### src/rtl/wb_pkg.sv
// Shared definitions for the writeback stage: opcodes, load modes and the
// write-buffer entry layout.
package wb_pkg;

    localparam int WB_DATA_W = 32;
    localparam int WB_AW     = 5;

    localparam logic [5:0] OP_SPECIAL = 6'b000000;
    localparam logic [5:0] OP_JAL     = 6'b000011;
    localparam logic [5:0] OP_LB      = 6'b100000;
    localparam logic [5:0] OP_LH      = 6'b100001;
    localparam logic [5:0] OP_LW      = 6'b100011;
    localparam logic [5:0] OP_LBU     = 6'b100100;
    localparam logic [5:0] OP_LHU     = 6'b100101;

    typedef enum logic [2:0] {
        LM_WORD,
        LM_BYTE,
        LM_BYTE_U,
        LM_HALF,
        LM_HALF_U
    } load_mode_t;

    typedef struct packed {
        logic [WB_AW-1:0]     addr;
        logic [WB_DATA_W-1:0] data;
    } wb_entry_t;

    // Immediate ALU group (ADDI, SLTI, ANDI, ORI, LUI, ...) writes rt.
    function automatic logic is_imm_alu(input logic [5:0] op);
        return op[5:3] == 3'b001;
    endfunction

endpackage

### src/rtl/wb_load_align.sv
// Little-endian byte/halfword extraction with sign or zero extension for loads.
module wb_load_align
    import wb_pkg::*;
(
    input  logic [31:0] lmd,
    input  logic [1:0]  off,
    input  load_mode_t  mode,
    output logic [31:0] data
);

    logic [7:0]  byte_sel;
    logic [15:0] half_sel;

    always_comb begin
        byte_sel = lmd[7:0];
        case (off)
            2'd0:    byte_sel = lmd[7:0];
            2'd1:    byte_sel = lmd[15:8];
            2'd2:    byte_sel = lmd[23:16];
            default: byte_sel = lmd[31:24];
        endcase
        // Halfword accesses only look at off[1]; misaligned low bit is ignored.
        half_sel = off[1] ? lmd[31:16] : lmd[15:0];
    end

    always_comb begin
        data = lmd;
        case (mode)
            LM_BYTE:   data = {{24{byte_sel[7]}}, byte_sel};
            LM_BYTE_U: data = {24'd0, byte_sel};
            LM_HALF:   data = {{16{half_sel[15]}}, half_sel};
            LM_HALF_U: data = {16'd0, half_sel};
            default:   data = lmd;
        endcase
    end

endmodule

### src/rtl/wb_stage.sv
// Writeback stage: decodes the destination of each retiring instruction, queues
// register writes in a small FIFO and drains them to the regfile port.
module wb_stage
    import wb_pkg::*;
#(
    parameter int DATA_W   = 32,
    parameter int AW       = 5,
    parameter int DEPTH    = 2,
    parameter int CNT_W    = 16,
    parameter int LINK_REG = 31
) (
    input  logic              clk,
    input  logic              rst,
    input  logic              in_valid,
    input  logic [31:0]       ir_i,
    input  logic [DATA_W-1:0] lmd_i,
    input  logic [DATA_W-1:0] aluo_i,
    input  logic [DATA_W-1:0] link_i,
    input  logic              wb_ready,
    input  logic              flush,
    input  logic [AW-1:0]     fwd_addr,
    output logic              in_ready,
    output logic              wb_write,
    output logic [AW-1:0]     wb_addr,
    output logic [DATA_W-1:0] wb_data,
    output logic              fwd_hit,
    output logic [DATA_W-1:0] fwd_data,
    output logic [CNT_W-1:0]  retire_cnt
);

    localparam int IW = (DEPTH > 1) ? $clog2(DEPTH) : 1;
    localparam int PW = IW + 1;

    if (DATA_W != 32) begin : g_bad_data_w
        $error("wb_stage: DATA_W must be 32");
    end
    if (AW != WB_AW) begin : g_bad_aw
        $error("wb_stage: AW must match the buffer entry address width");
    end
    if (DEPTH < 2 || (DEPTH & (DEPTH - 1)) != 0) begin : g_bad_depth
        $error("wb_stage: DEPTH must be a power of two and at least 2");
    end

    logic [5:0]        op;
    logic              dec_write;
    logic [AW-1:0]     dec_addr;
    logic [DATA_W-1:0] dec_data;
    logic              dec_is_load;
    load_mode_t        dec_mode;
    logic [DATA_W-1:0] load_data;

    assign op = ir_i[31:26];

    always_comb begin
        dec_write   = 1'b0;
        dec_addr    = '0;
        dec_is_load = 1'b0;
        dec_mode    = LM_WORD;
        if (op == OP_SPECIAL) begin
            dec_write = (ir_i != 32'd0);
            dec_addr  = ir_i[15:11];
        end else if (is_imm_alu(op)) begin
            dec_write = 1'b1;
            dec_addr  = ir_i[20:16];
        end else if (op == OP_JAL) begin
            dec_write = 1'b1;
            dec_addr  = AW'(LINK_REG);
        end else begin
            dec_addr = ir_i[20:16];
            case (op)
                OP_LB:   begin dec_write = 1'b1; dec_is_load = 1'b1; dec_mode = LM_BYTE;   end
                OP_LBU:  begin dec_write = 1'b1; dec_is_load = 1'b1; dec_mode = LM_BYTE_U; end
                OP_LH:   begin dec_write = 1'b1; dec_is_load = 1'b1; dec_mode = LM_HALF;   end
                OP_LHU:  begin dec_write = 1'b1; dec_is_load = 1'b1; dec_mode = LM_HALF_U; end
                OP_LW:   begin dec_write = 1'b1; dec_is_load = 1'b1; dec_mode = LM_WORD;   end
                default: dec_write = 1'b0;
            endcase
        end
        // r0 is hardwired, so writes to it never reach the buffer.
        if (dec_addr == '0) begin
            dec_write = 1'b0;
        end
    end

    wb_load_align u_load_align (
        .lmd  (lmd_i),
        .off  (aluo_i[1:0]),
        .mode (dec_mode),
        .data (load_data)
    );

    always_comb begin
        dec_data = aluo_i;
        if (op == OP_JAL) begin
            dec_data = link_i;
        end else if (dec_is_load) begin
            dec_data = load_data;
        end
    end

    wb_entry_t     buf_mem [DEPTH];
    logic [PW-1:0] wr_ptr;
    logic [PW-1:0] rd_ptr;
    logic [PW-1:0] count;
    logic          empty;
    logic          accept;
    logic          push;
    logic          pop;
    wb_entry_t     head;

    assign count    = wr_ptr - rd_ptr;
    assign empty    = (count == '0);
    assign in_ready = (count < PW'(DEPTH)) && !flush;
    assign accept   = in_valid && in_ready;
    assign push     = accept && dec_write;
    assign pop      = !empty && wb_ready && !flush;
    assign head     = buf_mem[rd_ptr[IW-1:0]];

    always_ff @(posedge clk) begin
        if (push) begin
            buf_mem[wr_ptr[IW-1:0]] <= '{addr: dec_addr, data: dec_data};
        end
    end

    always_ff @(posedge clk or negedge rst) begin
        if (!rst) begin
            wr_ptr     <= '0;
            rd_ptr     <= '0;
            wb_write   <= 1'b0;
            wb_addr    <= '0;
            wb_data    <= '0;
            retire_cnt <= '0;
        end else begin
            if (accept) begin
                retire_cnt <= retire_cnt + CNT_W'(1);
            end
            if (flush) begin
                wr_ptr   <= '0;
                rd_ptr   <= '0;
                wb_write <= 1'b0;
            end else begin
                if (push) begin
                    wr_ptr <= wr_ptr + PW'(1);
                end
                if (pop) begin
                    rd_ptr  <= rd_ptr + PW'(1);
                    wb_addr <= head.addr;
                    wb_data <= head.data;
                end
                wb_write <= pop;
            end
        end
    end

    logic [PW-1:0] fwd_idx;

    // Scan oldest to youngest so the last match wins; the output register is
    // older than anything still buffered.
    always_comb begin
        fwd_hit  = 1'b0;
        fwd_data = '0;
        fwd_idx  = '0;
        if (fwd_addr != '0) begin
            if (wb_write && (wb_addr == fwd_addr)) begin
                fwd_hit  = 1'b1;
                fwd_data = wb_data;
            end
            for (int i = 0; i < DEPTH; i++) begin
                fwd_idx = rd_ptr + PW'(i);
                if ((PW'(i) < count) && (buf_mem[fwd_idx[IW-1:0]].addr == fwd_addr)) begin
                    fwd_hit  = 1'b1;
                    fwd_data = buf_mem[fwd_idx[IW-1:0]].data;
                end
            end
        end
    end

endmodule

### config.mk
export PLATFORM = ihp-sg13g2
export DESIGN_NAME = wb_stage
export DESIGN_NICKNAME = d
export VERILOG_FILES = /design/src/rtl/wb_pkg.sv /design/src/rtl/wb_load_align.sv /design/src/rtl/wb_stage.sv
export SDC_FILE = /design/constraint.sdc
export NUM_CORES = 1
export LEC_CHECK = 0
export ABC_CLOCK_PERIOD_IN_PS = 1600
export BUFFER_PORTS_ARGS = -buffer_cell sg13g2_buf_2
export CAP_MARGIN = 20
export CORE_UTILIZATION = 51
export CTS_CLUSTER_DIAMETER = 40
export DETAILED_ROUTE_END_ITERATION = 10
export PLACE_DENSITY = 0.79
export SETUP_SLACK_MARGIN = 0.5
export SKIP_LAST_GASP = 1
export SYNTH_ARGS = -nofsm -noshare
export SYNTH_HDL_FRONTEND = slang
export SYNTH_HIERARCHICAL = 1
export SYNTH_SLANG_ARGS = --single-unit
### constraint.sdc
create_clock -name clk -period 1.6 [get_ports clk]
set_input_delay 0.16 -clock clk [delete_from_list [all_inputs] [get_ports clk]]
set_output_delay 0.16 -clock clk [all_outputs]
set_load 0.005 [all_outputs]
## After elaboration in Yosys (flattened, before gate mapping)

Memories as Yosys holds them, arrays and structs flattened.
Cells that the tools add are included.

| storage, ports and cells | value |
|---|---|
| input bits | 138 |
| flip-flop bits (word level) | 58 |
| output and inout bits | 88 |
| memories kept | 1 |
| word-level logic and storage cells | 86 |
| memory bits (writable) | 74 |

| operators by class | value |
|---|---|
| add/subtract/negate cells | 4 |
| reductions and logical operators | 20 |
| equal/unequal tests | 16 |
| bitwise logic cells | 1 |
| magnitude comparators | 3 |
| mux-type cells | 35 |

Memories:

| name | words | bits a word | read ports | clocked after memory_dff | write ports | line | source |
|---|---|---|---|---|---|---|---|
| buf_mem | 2 | 37 | 2 | 0 | 1 | wb_stage.sv:101 | `wb_entry_t buf_mem [DEPTH];` |

Operators with widths:

| cell | number |
|---|---|
| $mux 32 | 6 |
| $pmux 32 s4 | 1 |
| $reduce_bool 32->1 | 1 |
| $eq 6x6->1 const B | 5 |
| $pmux 8 s3 | 1 |
| $add 16x1->16 const B | 1 |
| $mux 16 | 1 |
| $eq 5x5->1 | 3 |
| $mux 1 | 15 |
| $mux 5 | 3 |
| $pmux 3 s4 | 1 |
| $mux 3 | 3 |
| $logic_and 1x1->1 | 8 |
| $mux 2 | 4 |
| $eq 3x1->1 const B | 2 |
| $eq 3x2->1 const B | 2 |
| $eq 6x2->1 const B | 1 |
| $logic_not 6->1 | 1 |
| $logic_not 5->1 | 1 |
| $reduce_bool 5->1 | 1 |
| $reduce_or 5->1 | 1 |
| $add 2x1->2 const B | 2 |
| $logic_not 2->1 | 2 |
| $lt 1x2->1 const A | 2 |
| other kinds (9) | 11 |

## Logic depth before layout (Yosys ltp)

Gate-level depths: netlist of the first run.

| depth | value |
|---|---|
| word-level depth | 10 |
| mapped depth | 13 |
| mapped depth without buffers | 10 |

## By module

The synthesis of the first run kept the hierarchy.

Modules (own cells, without submodules):

| module | sequential area each (um^2) | area each (um^2) | cells an instance | instances |
|---|---|---|---|---|
| wb_stage | 6,466.5 | 14,573.0 | 797 | 1 |
| wb_load_align | 0.0 | 2,187.9 | 197 | 1 |

## Worst setup path before layout of the first run

OpenSTA, ideal clock, no wires.

| timing path | value |
|---|---|
| kind | input to register |
| start point | input port ir_i[27] |
| end point | memory buf_mem[1][10] in the netlist's numbering |
| setup time | 122 ps |
| slack | -199 ps |
| required time | 1,478 ps |
| data arrival time | 1,677 ps |
| cell stages on the path | 11 |
| path buffers | 4 |
| cell sequence | buf_1 -> buf_1 -> nor3_1 -> or2_1 -> buf_1 -> buf_2 -> nor2_1 -> or4_1 -> mux2_1 -> mux2_1 -> mux2_1 |

| on the way | value |
|---|---|
| elaborated cells on any way between the ends | 35 |
| those cells by class | 10 x eq/ne; 20 x mux; 5 x reduce/logical |

RTL lines:

| element | line | source |
|---|---|---|
| start: declaration | wb_stage.sv:15 | `input logic [31:0] ir_i,` |
| $eq 6x6->1 | wb_stage.sv:70 | `case (op)` |
| $pmux 3 s4 | wb_stage.sv:70 |  |
| $mux 3 | wb_stage.sv:65 | `end else if (op == OP_JAL) begin` |
| $mux 3 | wb_stage.sv:62 | `end else if (is_imm_alu(op)) begin` |
| $mux 3 * | wb_stage.sv:59 | `if (op == OP_SPECIAL) begin` |
| named net dec_mode[1] | wb_stage.sv:49 | `load_mode_t dec_mode;` |
| $eq 3x3->1 (tied with other cells) | wb_load_align.sv:28 | `case (mode)` |
| $pmux 32 s4 * | wb_load_align.sv:28 |  |
| named net load_data[10] | wb_stage.sv:50 | `logic [DATA_W-1:0] load_data;` |
| $mux 32 * | wb_stage.sv:96 | `end else if (dec_is_load) begin` |
| $mux 32 * | wb_stage.sv:94 | `if (op == OP_JAL) begin` |
| end: declaration | wb_stage.sv:101 |  |

The timed path passes the listed nets; every way through them passes the cells marked *.

## Worst setup path in the final report of the first run

| timing path | value |
|---|---|
| start point | register rd_ptr[0] |
| end point | output port fwd_data[6] |

| on the way | value |
|---|---|
| cells in the longest elaborated chain, start to end | 6 |
| elaborated cells on any way between the ends | 12 |
| those cells by class | 2 x add/sub; 2 x order compare; 2 x eq/ne; 3 x mux; 2 x reduce/logical; 1 x memory |

RTL lines:

| element | line | source |
|---|---|---|
| start: declaration | wb_stage.sv:103 | `logic [PW-1:0] rd_ptr;` |
| start signal: assignment | wb_stage.sv:146 | `rd_ptr <= rd_ptr + PW'(1);` |
| $add 2x1->2 (tied with other cells) | wb_stage.sv:169 | `fwd_idx = rd_ptr + PW'(i);` |
| $mem_v2 2x37 (tied with other cells) | n/a |  |
| $eq 5x5->1 or $logic_and 1x1->1 (tied branches) | wb_stage.sv:170 | `if ((PW'(i) < count) && (buf_mem[fwd_idx[IW-1:0]].addr == fwd_addr)) begin` |
| $logic_and 1x1->1 or $mux 32 (tied branches) | wb_stage.sv:170 |  |
| $mux 32 * | wb_stage.sv:170 |  |
| $mux 32 * | wb_stage.sv:163 | `if (fwd_addr != '0) begin` |
| end: declaration | wb_stage.sv:27 | `output logic [DATA_W-1:0] fwd_data,` |

Every way passes the cells marked *; elsewhere a longest branch is shown, timed or not.

==> metrics, run 1 <==
share of layout cells above drive strength 1 0.313; Worst Skew 0.00617 ns; Post-DP Area 20,700 sq um; WL final 45,100 um; boundary pin count 226; Mapped Cells 994; Pleak 780 nW; Metal4 Use GR 0.00915; Arrival @ worst endpoint 1.83 ns; Post-Syn Area 16,800 sq um; Final GP Congestion 0.620; mux cell area share after synthesis 0.255; P_int 10.0 mW; CP required 1.44 ns; max cap viols 0; Initial Utilization 0.521; Metal3 usage 0.193; antenna violations before repair 0; remaining antenna violation count 0; num rows 47; P&R area growth vs syn 37.8%; WS Path Type reg -> out; PD cells 555 nW/um^2; launching point of the worst reg2reg path rd_ptr[0]$_DFFE_PN0P_; GRT Util Overall 0.121; antenna cells 0; first-pass GRT wire length 65,200 um; relative slew slack 0.889; post-synthesis simple-gate area fraction 0.147; Reg2Reg Depth 16; Die Height 216 um; fin. max-slew vios 0; Main synth FF type dfrbpq_1; Min Hold Slack 0.0305 ns; Worst-path clk slew 0.02 ns; Placed Cells 1,394; XOR/XNOR Fraction of Synth Area 0.0294; Tcrit/Tclk final 1.24; Slew @ Worst Pin 0.278 ns; Port Buffers 225; die area 46,800 sq um; RSZ-0062 raised after global routing true; wire length per cell 30.3 um; die width 216 um; htree depth 5; routed vias/inst 6.11; CTS Buf Count 49; Sw Ratio 0.219; f_max 502 MHz; vias 9,079; # setup viols final 40; post-DP HPWL 34,500 um; filler instances 1,371; min Tclk post-route 1.99 ns; VDD IR max 8240 uV; Synth Register Bits 132; Clock Latency Late Sink 0.37 ns; vias in the first global route 8,998; synth unique cells 38; HP Class in -> async; Metal2 Usage GRT 0.294; final setup TNS -11.68 ns; CP startpoint kind flip-flop; 1st-pass router iterations 5; r2r endpoint retire_cnt[0]$_DFFE_PN0P_; Clock Power Share 0.328; violated checks max-fanout violations, negative setup slack; first-iteration detailed-routing DRC count 586; sequential share of the synthesized area 0.386; P_sw 2.80 mW; Remaining DRCs 0; status complete, but fails checks; Final Core Density 0.718; largest net degree at the start of global routing 17; Layout Nets 1,622; CP Max Fanout 8; complex-gate fraction of the synthesized area 0.118; Final Hold Violating Endpoints 0; post-route cell area 23,100 sq um; main combinational cell family by area after synthesis multiplexers; Root Buffer buf_8; Setup crit end fwd_data[6]; clock sinks 132; Core Box Area 32,100 sq um; crit path launch rd_ptr[0]$_DFFE_PN0P_; reg-to-reg setup timing slack -0.04 ns; CTS tree done; Worst setup EP type output port; GRT Max-Usage Layer Metal2; combinational share of power 0.185; Yosys Warn Count 4; Flop pwr share 0.486; final worst setup slack -0.392 ns; CTS Buffer Depth 3; pins over their fanout limit 1; Tapcell Cnt 0; Overflow after GRT 0; Synth Area per Inst 16.9 sq um; non-filler instance count after layout 1,487
==> power groups by stage <==
stage	logic (mW)	registers, mW	clock network [mW]
3_5_place_dp	2.18	6.24	0
4_1_cts	2.26	6.22	4.23
6_report	2.38	6.24	4.21
2_1_floorplan	1.31	6.07	0
5_1_grt	2.57	6.32	4.40
3_3_place_gp	2.12	6.20	0
==> per-stage QoR <==
| step | total power [mW] | setup slack (ns) |
|---|---|---|
| after floorplan | 7.39 | 0.0799 |
| after global placement | 8.32 | -0.110 |
| after detailed placement | 8.42 | -0.151 |
| after CTS | 12.7 | -0.417 |
| after global routing | 13.3 | -0.538 |
| final | 12.8 | -0.392 |
==> cell families after synthesis <==
group | count (synthesis)
AO/OA/AOI/OAI | 208
XOR/XNOR | 34
buffers and inverters | 118
flip-flops | 132
multiplexers | 228
other | 1
AND/OR/NAND/NOR | 273
==> metal layers <==
layer	wire length [um]	vias up	share of wire
Metal1	-	4573	-
Metal2	22200	4135	0.49
Metal3	20100	366	0.45
Metal4	2730	5	0.060
Metal5	43	-	0.00095
==> synth_stat cells, drive strengths merged, types with 3 or more instances <==
| master | instances | area share |
|---|---|---|
| mux2 | 221 | 0.24 |
| dfrbpq | 132 | 0.39 |
| a21oi | 131 | 0.071 |
| buf | 83 | 0.052 |
| nor2 | 55 | 0.024 |
| nand3 | 53 | 0.029 |
| nand2 | 51 | 0.022 |
| o21ai | 50 | 0.027 |
| nor2b | 37 | 0.020 |
| inv | 33 | 0.011 |
| xnor2 | 21 | 0.018 |
| and2 | 16 | 0.0087 |
| a22oi | 14 | 0.0091 |
| xor2 | 13 | 0.011 |
| nor3 | 12 | 0.0065 |
| nor4 | 11 | 0.0084 |
| a221oi | 10 | 0.0087 |
| or4 | 10 | 0.0087 |
| nand3b | 8 | 0.0061 |
| mux4 | 7 | 0.016 |
| nand2b | 7 | 0.0038 |
| and3 | 5 | 0.0038 |
| nand4 | 5 | 0.0032 |
| a21o | 3 | 0.0023 |
==> state kept, by name, summed over array words and instances, names as in the netlist <==
signal      cells
buf_mem        74
wb_data        32
retire_cnt     16
wb_addr         5
rd_ptr          2
wr_ptr          2
wb_write        1
==> placed cells by master, fill, tap and decap left out, drive strengths merged <==
master	n
mux4	7
and4	1
xor2	13
nor2	55
tiehi	74
nand2	51
a221oi	10
a21oi	131
nor4	11
nand4	5
and2	16
nand2b	7
o21ai	50
dlygate4sd3	2
buf	499
dfrbpq	132
or2	1
and3	5
nor2b	37
nand3b	8
or4	10
nor3	12
nand3	53
mux2	221
a21o	3
xnor2	21
or3	1
inv	37
a22oi	14
==> critical path, cell delays in order, from the launching register on <==
cell and delay [ns]:
dfrbpq_2 0.21, buf_8 0.09, mux2_1 0.17, xor2_1 0.11
nor4_2 0.15, nand3_1 0.12, buf_4 0.14, buf_8 0.09
buf_16 0.07, o21ai_1 0.13, a21oi_2 0.07, buf_2 0.10
==> cell type report <==
class | instances | area [sq um] | share of cell area
inverter | 33 | 185 | 0.00801
clock buffer | 50 | 1510 | 0.0654
multi-input combinational | 743 | 9520 | 0.412
sequential | 132 | 6470 | 0.280
tie | 74 | 537 | 0.0233
timing repair buffer | 451 | 4850 | 0.210
clock inverter | 4 | 21.8 | 0.000943
==> worst min path at each step <==
stage                               startpoint                          to
finish                                     rst   retire_cnt[0]$_DFFE_PN0P_
global route                               rst          wb_write$_DFF_PN0_
CTS                                        rst          wb_write$_DFF_PN0_
detailed placement  retire_cnt[15]$_DFFE_PN0P_  retire_cnt[15]$_DFFE_PN0P_
global placement    retire_cnt[15]$_DFFE_PN0P_  retire_cnt[15]$_DFFE_PN0P_
floorplan                                flush       wr_ptr[0]$_DFFE_PN0P_
==> what timing repair did <==
item	CTS	global route
setup buffers	20	17
resized for setup	47	54
pin swaps	29	8
endpoints found under the hold margin	3	0
endpoints found under the setup margin	160	157
hold buffers	2	0
(Power assumes the default switching activity.)
==> run 2, diff against run 1 <==
Settings changed: ABC_AREA set to 1, CORE_MARGIN set to 20.
==> run 2 against run 1 <==
  * The flow still finishes with violations (max-fanout violations, negative setup slack)
  * Register-to-register slack lost 0.64 ns
  * Clock power is essentially flat
  * Cell count grew 29%
  * Synthesized cell count grew 36%
  * Flip-flop and latch count is the same
  * Final area grew 7.8%
  * Via count grew 27%
  * Count of clock-buffer cells in the layout shrank 1
  * Die area grew 6.6%
  * Critical path depth grew 16
  * Clock skew grew 0.0026 ns
==> metrics, run 2 <==
wire length per cell 27.0 um (-11%); routed vias/inst 6.00 (-1.7%); Slowest cell on crit path dfrbpq_2; Flop pwr share 0.482 (-0.004); die width 223 um (+3.3%); remaining antenna violation count 0 (unchanged); antenna cells 0 (unchanged); RSZ-0062 raised after global routing true; final worst setup slack -0.683 ns (-0.291 ns); Core Box Area 32,500 sq um (+1.1%); 1st-pass router iterations 4 (-1); Min Hold Slack 0.0328 ns (+0.00227 ns); Final GP Congestion 0.624 (+0.64%); Clock Latency Late Sink 0.37 ns (about the same); Tapcell Cnt 0 (unchanged); Mapped Cells 1,356 (+36%); vias in the first global route 11,200 (+25%); Arrival @ worst endpoint 2.52 ns (+0.69 ns); Clock Power Share 0.319 (-0.009); clock sinks 132 (unchanged); Worst Skew 0.00880 ns (+0.00264 ns); largest net degree at the start of global routing 17 (unchanged); status complete, but fails checks; cell repeated most along the worst path buf_1; XOR/XNOR Fraction of Synth Area 0.0237 (-0.00574); Final Core Density 0.766 (+0.0480); Synth Register Bits 132 (unchanged); Synth Area per Inst 12.6 sq um (-25%); main combinational cell family by area after synthesis simple AND/OR/NAND/NOR gates; f_max 438 MHz (-13%); P&R area growth vs syn 45.2%; violated checks max-fanout violations, negative setup slack; Overflow after GRT 0 (unchanged); Placed Cells 1,802 (+29%); Layout Nets 2,058 (+27%); Slew @ Worst Pin 0.324 ns (+0.0463 ns); post-route cell area 24,900 sq um (+7.8%); first-pass GRT wire length 77,700 um (+19%); Worst-path clk slew 0.03 ns (about the same); complex-gate fraction of the synthesized area 0.137 (+0.0187); Post-DP Area 21,600 sq um (+4.4%); num rows 47 (unchanged); Final Hold Violating Endpoints 0 (unchanged); die area 49,900 sq um (+6.6%); top-count cell post-synth nand2_1; min Tclk post-route 2.28 ns (+0.291 ns); relative slew slack 0.871 (-0.0185); P_int 9.99 mW (-0.29%); post-DP HPWL 37,500 um (+8.8%); mux cell area share after synthesis 0.00212 (-0.253); Sw Ratio 0.245 (+0.0262); htree depth 5 (unchanged); max cap viols 0 (unchanged); non-filler instance count after layout 1,922 (+29%); HP Class in -> reg; CTS Buf Count 49 (unchanged); Main synth FF type dfrbpq_1; PD cells 531 nW/um^2 (-4.3%); sequential share of the synthesized area 0.377 (-0.00866); total power 13.2 mW (+3.2%); max reg flops 74 (unchanged); CP required 1.83 ns (+0.39 ns); Worst setup EP type flip-flop; Remaining DRCs 0 (unchanged); combinational share of power 0.199 (+0.014); synth unique cells 29 (-24%); Post-Syn Area 17,100 sq um (+2.3%); share of layout cells above drive strength 1 0.317 (+0.00347); WS Path Type reg -> reg; critical path buffer and inverter count 24 (+19); final setup TNS -50.68 ns (-39.00 ns); Initial Utilization 0.528 (+0.00637); pins over their fanout limit 1 (unchanged); slowest stage delay, CP 0.20 ns (about the same); Yosys Warn Count 4 (unchanged); vias 11,500 (+27%); CP Max Fanout 4 (-4); WL final 52,000 um (+15%); boundary pin count 226 (unchanged); post-synthesis simple-gate area fraction 0.377 (+0.231); Root Buffer buf_8; Tcrit/Tclk final 1.43 (+0.182); antenna violations before repair 0 (unchanged); CP startpoint kind flip-flop; critical path's top delay family buffers and inverters; area fraction of the dominant cell type after synthesis 0.377 (-0.00866); pre-CTS setup slack -0.294 ns (-0.144 ns); Synth area leader dfrbpq_1; Post-synth top cells nand2_1 (362), a21oi_1 (136), dfrbpq_1 (132), o21ai_1 (117), nor2_1 (90); commonest non-fill, non-tap cell in the layout nand2_1; GRT Util Overall 0.134 (+0.0125); P_sw 3.24 mW (+16%); commonest cells after routing, fill and taps aside nand2_1 (347), buf_2 (289), buf_1 (173), dfrbpq_1 (130), o21ai_1 (117); # setup viols final 157 (+290%); largest cells by area after synthesis dfrbpq_1 (38%), nand2_1 (15%), a21oi_1 (7.2%), o21ai_1 (6.2%), nand4_1 (5.1%); Die Height 223 um (+3.3%); VDD IR max 17,700 uV (+110%); fin. max-slew vios 0 (unchanged); first-iteration detailed-routing DRC count 799 (+36%); Port Buffers 225 (unchanged); CTS Buffer Depth 3 (unchanged); CTS tree done; Pleak 713 nW (-8.6%)
run 2: cell count changes after synthesis, moves of 15 or more:
cell / delta
nand2_2: +54
inv_1: +17
nand2b_1: +60
nor2b_1: -32
nand4_1: +75
nand2_1: +311
nor3_1: +25
o21ai_1: +67
nor2_1: +38
buf_2: +20
mux2_1: -218
and2_1: -15
run 2: final cells by class:
type,count,area [sq um]
fill,1350,7590
tie,74,537
clock buffer,49,1500
sequential,132,6470
clock inverter,4,21.8
multi-input combinational,1058,9850
timing repair buffer,548,6140
inverter,57,374
run 2: path summary, 6_finish.rpt:
path	slack, ns	cells past startpoint	startpoint	end
worst max-delay path	-0.68	27	rd_ptr[0]$_DFFE_PN0P_	wb_addr[0]$_DFFE_PN0P_
worst min-delay path	0.03	3	wb_ready	rd_ptr[0]$_DFFE_PN0P_
worst max register to register	-0.68	27	rd_ptr[0]$_DFFE_PN0P_	wb_addr[0]$_DFFE_PN0P_
worst min register to register	0.28	1	retire_cnt[15]$_DFFE_PN0P_	retire_cnt[15]$_DFFE_PN0P_
max in group asynchronous	1.01	3	rst	wb_data[12]$_DFFE_PN0P_
min in group asynchronous	0.21	2	rst	wb_addr[4]$_DFFE_PN0P_
run 2: metal layers:
layer	GRT usage	wire, um	vias up
Metal5	0	66	-
Metal4	0.00879	4020	8
Metal3	0.222	24100	567
Metal2	0.314	23800	5280
Metal1	-	-	5679
run 2: cells by family after synthesis:
kind of cell / after synthesis
AOI/OAI and AO/OA: 258
xor gates and xnor gates: 28
buffers and inverters: 165
DFF: 132
muxes: 2
other: 1
and+or+nand+nor: 770
run 2: power groups by stage:
stage / clock [mW] / sequential (mW) / combinational, mW
final: 4.22 / 6.37 / 2.64
after global routing: 4.40 / 6.46 / 2.88
after CTS: 4.20 / 6.32 / 2.47
after detailed placement: 0 / 6.33 / 2.22
after global placement: 0 / 6.30 / 2.15
after floorplan: 0 / 6.16 / 1.23
run 2: tightest hold or removal path: cells and delay by family:
family | cells | cell delay [ns]
buffers and inverters | 1 | 0.08
AOI/OAI and AO/OA | 1 | 0.08
and+or+nand+nor | 1 | 0.03
run 2: timing repair:
| action | CTS | global route |
|---|---|---|
| setup endpoints to repair | 165 | 166 |
| endpoints found under the hold margin | 1 | 0 |
| resized for setup | 144 | 30 |
| pin swaps | 58 | 12 |
| hold buffers | 1 | 0 |
| setup buffers | 60 | 6 |
| gates cloned | 0 | 0 |
==> run 3, diff against run 2 <==
Settings changed: REMOVE_ABC_BUFFERS set to 1.
==> run 3 against run 2 <==
  * The run still ends with max-fanout violations, negative setup slack unresolved
  * Routed wire length shrank 7.7%
  * Sequential share of layout area grew 1.5 points
  * Clock power is essentially flat
  * Non-clock buffer count shrank 45
  * Global-route usage shrank 1.0 points
  * Maximum frequency grew 13%
  * Cell count shrank 2.3%
  * Final area shrank 5.4%
  * Register-to-register slack gained 0.49 ns
  * Count of clock-buffer cells in the layout is the same
  * Die area is the same
  * Critical path type is now reg -> out
  * Critical endpoint is now fwd_data[31]
  * Largest cell class unchanged
==> metrics, run 3 (synthesis gave the netlist of run 2 again) <==
status complete, but fails checks; violated checks max-fanout violations, negative setup slack; pins over their fanout limit 1 (unchanged); Remaining DRCs 0 (unchanged); RSZ-0062 raised after global routing true; cell repeated most along the worst path nand2_1; first-iteration detailed-routing DRC count 754 (-5.6%); Clock Latency Late Sink 0.37 ns (about the same); vias 11,200 (-2.9%); antenna violations before repair 0 (unchanged); vias in the first global route 10,500 (-6.6%); WL final 48,000 um (-7.7%); launching point of the worst reg2reg path rd_ptr[0]$_DFFE_PN0P_; f_max 496 MHz (+13%); CP Max Fanout 8 (+4); # setup viols final 117 (-25%); r2r endpoint buf_mem[1][26]$_DFFE_PP_; GRT Util Overall 0.124 (-0.00998); HP Class in -> async; Root Buffer buf_8; Overflow after GRT 0 (unchanged); CP startpoint kind flip-flop; CTS Buffer Depth 3 (unchanged); post-DP HPWL 38,000 um (+1.4%); Slew @ Worst Pin 0.309 ns (-0.0152 ns); slowest stage delay, CP 0.23 ns (+0.03 ns); Final GP Congestion 0.600 (-3.8%); wire length per cell 25.6 um (-5.4%); Worst-path clk slew 0.03 ns (about the same); Worst Skew 0.00966 ns (+0.000853 ns); Die Height 223 um (unchanged); relative slew slack 0.877 (+0.00608); routed vias/inst 5.97 (-0.57%); Port Buffers 225 (unchanged); commonest non-fill, non-tap cell in the layout nand2_1; Final Hold Violating Endpoints 0 (unchanged); htree depth 5 (unchanged); Reg2Reg Depth 15 (-44%); WS Path Type reg -> out; Pleak 744 nW (+4.3%); clock sinks 132 (unchanged); VDD IR max 26,200 uV (+48%); fin. max-slew vios 0 (unchanged); Initial Utilization 0.528 (unchanged); PD cells 541 nW/um^2 (+1.9%); boundary pin count 226 (unchanged); pre-CTS setup slack -0.321 ns (-0.0270 ns); Post-DP Area 21,400 sq um (-0.74%); Slowest cell on crit path dfrbpq_2; num rows 47 (unchanged); largest net degree at the start of global routing 17 (unchanged); antenna cells 0 (unchanged); P&R area growth vs syn 37.3%; CTS tree done; die width 223 um (unchanged); min Tclk post-route 2.02 ns (-0.266 ns); total power 12.7 mW (-3.6%); Core Box Area 32,500 sq um (unchanged); Layout Nets 2,013 (-2.2%); final worst setup slack -0.417 ns (+0.266 ns); cell breakdown of the critical path buf_2 > inv_4 > nor2_2 > inv_1 > nand2_1 > nand2_1 > nand3_1 > nor2_2 > buf_8 > buf_8 > buf_4 > nand2_1 > a21oi_1 > nor3_1 > buf_2; remaining antenna violation count 0 (unchanged); CTS Buf Count 49 (unchanged); first-pass GRT wire length 72,300 um (-7.0%); Tcrit/Tclk final 1.26 (-0.166); die area 49,900 sq um (unchanged); share of layout cells above drive strength 1 0.265 (-0.0521); reg-to-reg setup timing slack -0.19 ns (+0.49 ns); CP required 1.44 ns (-0.39 ns); Arrival @ worst endpoint 1.86 ns (-0.66 ns); max reg flops 74 (unchanged); commonest cells after routing, fill and taps aside nand2_1 (360), buf_2 (266), buf_1 (174), dfrbpq_1 (131), a21oi_1 (124); max cap viols 0 (unchanged); Min Hold Slack 0.0531 ns (+0.0203 ns); Worst setup EP type output port; Tapcell Cnt 0 (unchanged); 1st-pass router iterations 4 (unchanged); post-route cell area 23,500 sq um (-5.4%)
run 3: cell count changes in the layout (fill, tap and decap cells not counted), sizes merged:
cell         change
dlygate4sd3      +1
buf             -46
run 3: critical path: cells and delay by family (launching register included):
family	cells	cell delay, ns
buffers and inverters	7	0.60
AOI/OAI and AO/OA	1	0.08
DFF	1	0.23
and+or+nand+nor	7	0.57
run 3: per-layer routing:
metal	global-route usage	wire length, um
Metal3	0.187	20100
Metal5	0	4
Metal4	0.00871	3890
Metal2	0.313	24000
run 3: worst max path at each step:
stage | startpoint | to | slack (ns) | cells past startpoint
2_1_floorplan | rd_ptr[0]$_DFFE_PN0P_ | buf_mem[0][10]$_DFFE_PP_ | -3.50 | 11
3_3_place_gp | ir_i[27] | buf_mem[0][4]$_DFFE_PP_ | -0.27 | 18
3_5_place_dp | ir_i[27] | buf_mem[1][15]$_DFFE_PP_ | -0.32 | 17
4_1_cts | rd_ptr[0]$_DFFE_PN0P_ | fwd_data[6] | -0.39 | 14
5_1_grt | rd_ptr[0]$_DFFE_PN0P_ | fwd_data[24] | -0.58 | 15
6_report | rd_ptr[0]$_DFFE_PN0P_ | fwd_data[31] | -0.42 | 15
run 3: repair_timing:
item,4_1_cts,5_1_grt
setup buffers,8,11
endpoints found under the setup margin,165,166
gates cloned,0,0
gates resized for setup,48,30
hold endpoints to repair,1,0
hold buffers,2,0
pin swaps,7,8
run 3: area by class of cell:
class | count | area, sq um
repair buffers | 503 | 5120
clock buffers | 49 | 1500
fillers | 1558 | 8950
clock inverters | 4 | 21.8
tie cells | 74 | 537
multi-input cells | 1058 | 9540
flip-flops and latches | 132 | 6470
inverters | 57 | 350
run 3: per-stage QoR:
stage | TNS [ns] | cells | util
after floorplan | -368.18 | 1321 | -
final | -25.16 | 1877 | 0.725
after global routing | -39.41 | 1877 | 0.725
after global placement | -13.61 | 1802 | 0.658
after detailed placement | -18.70 | 1803 | 0.658
after CTS | -15.45 | 1866 | 0.717
run 3: where the power goes:
part	internal (mW)	total, mW	switching, mW
Clock	2.97	4.24	1.28
Sequential	5.76	6.25	0.494
Combinational	1.08	2.25	1.17
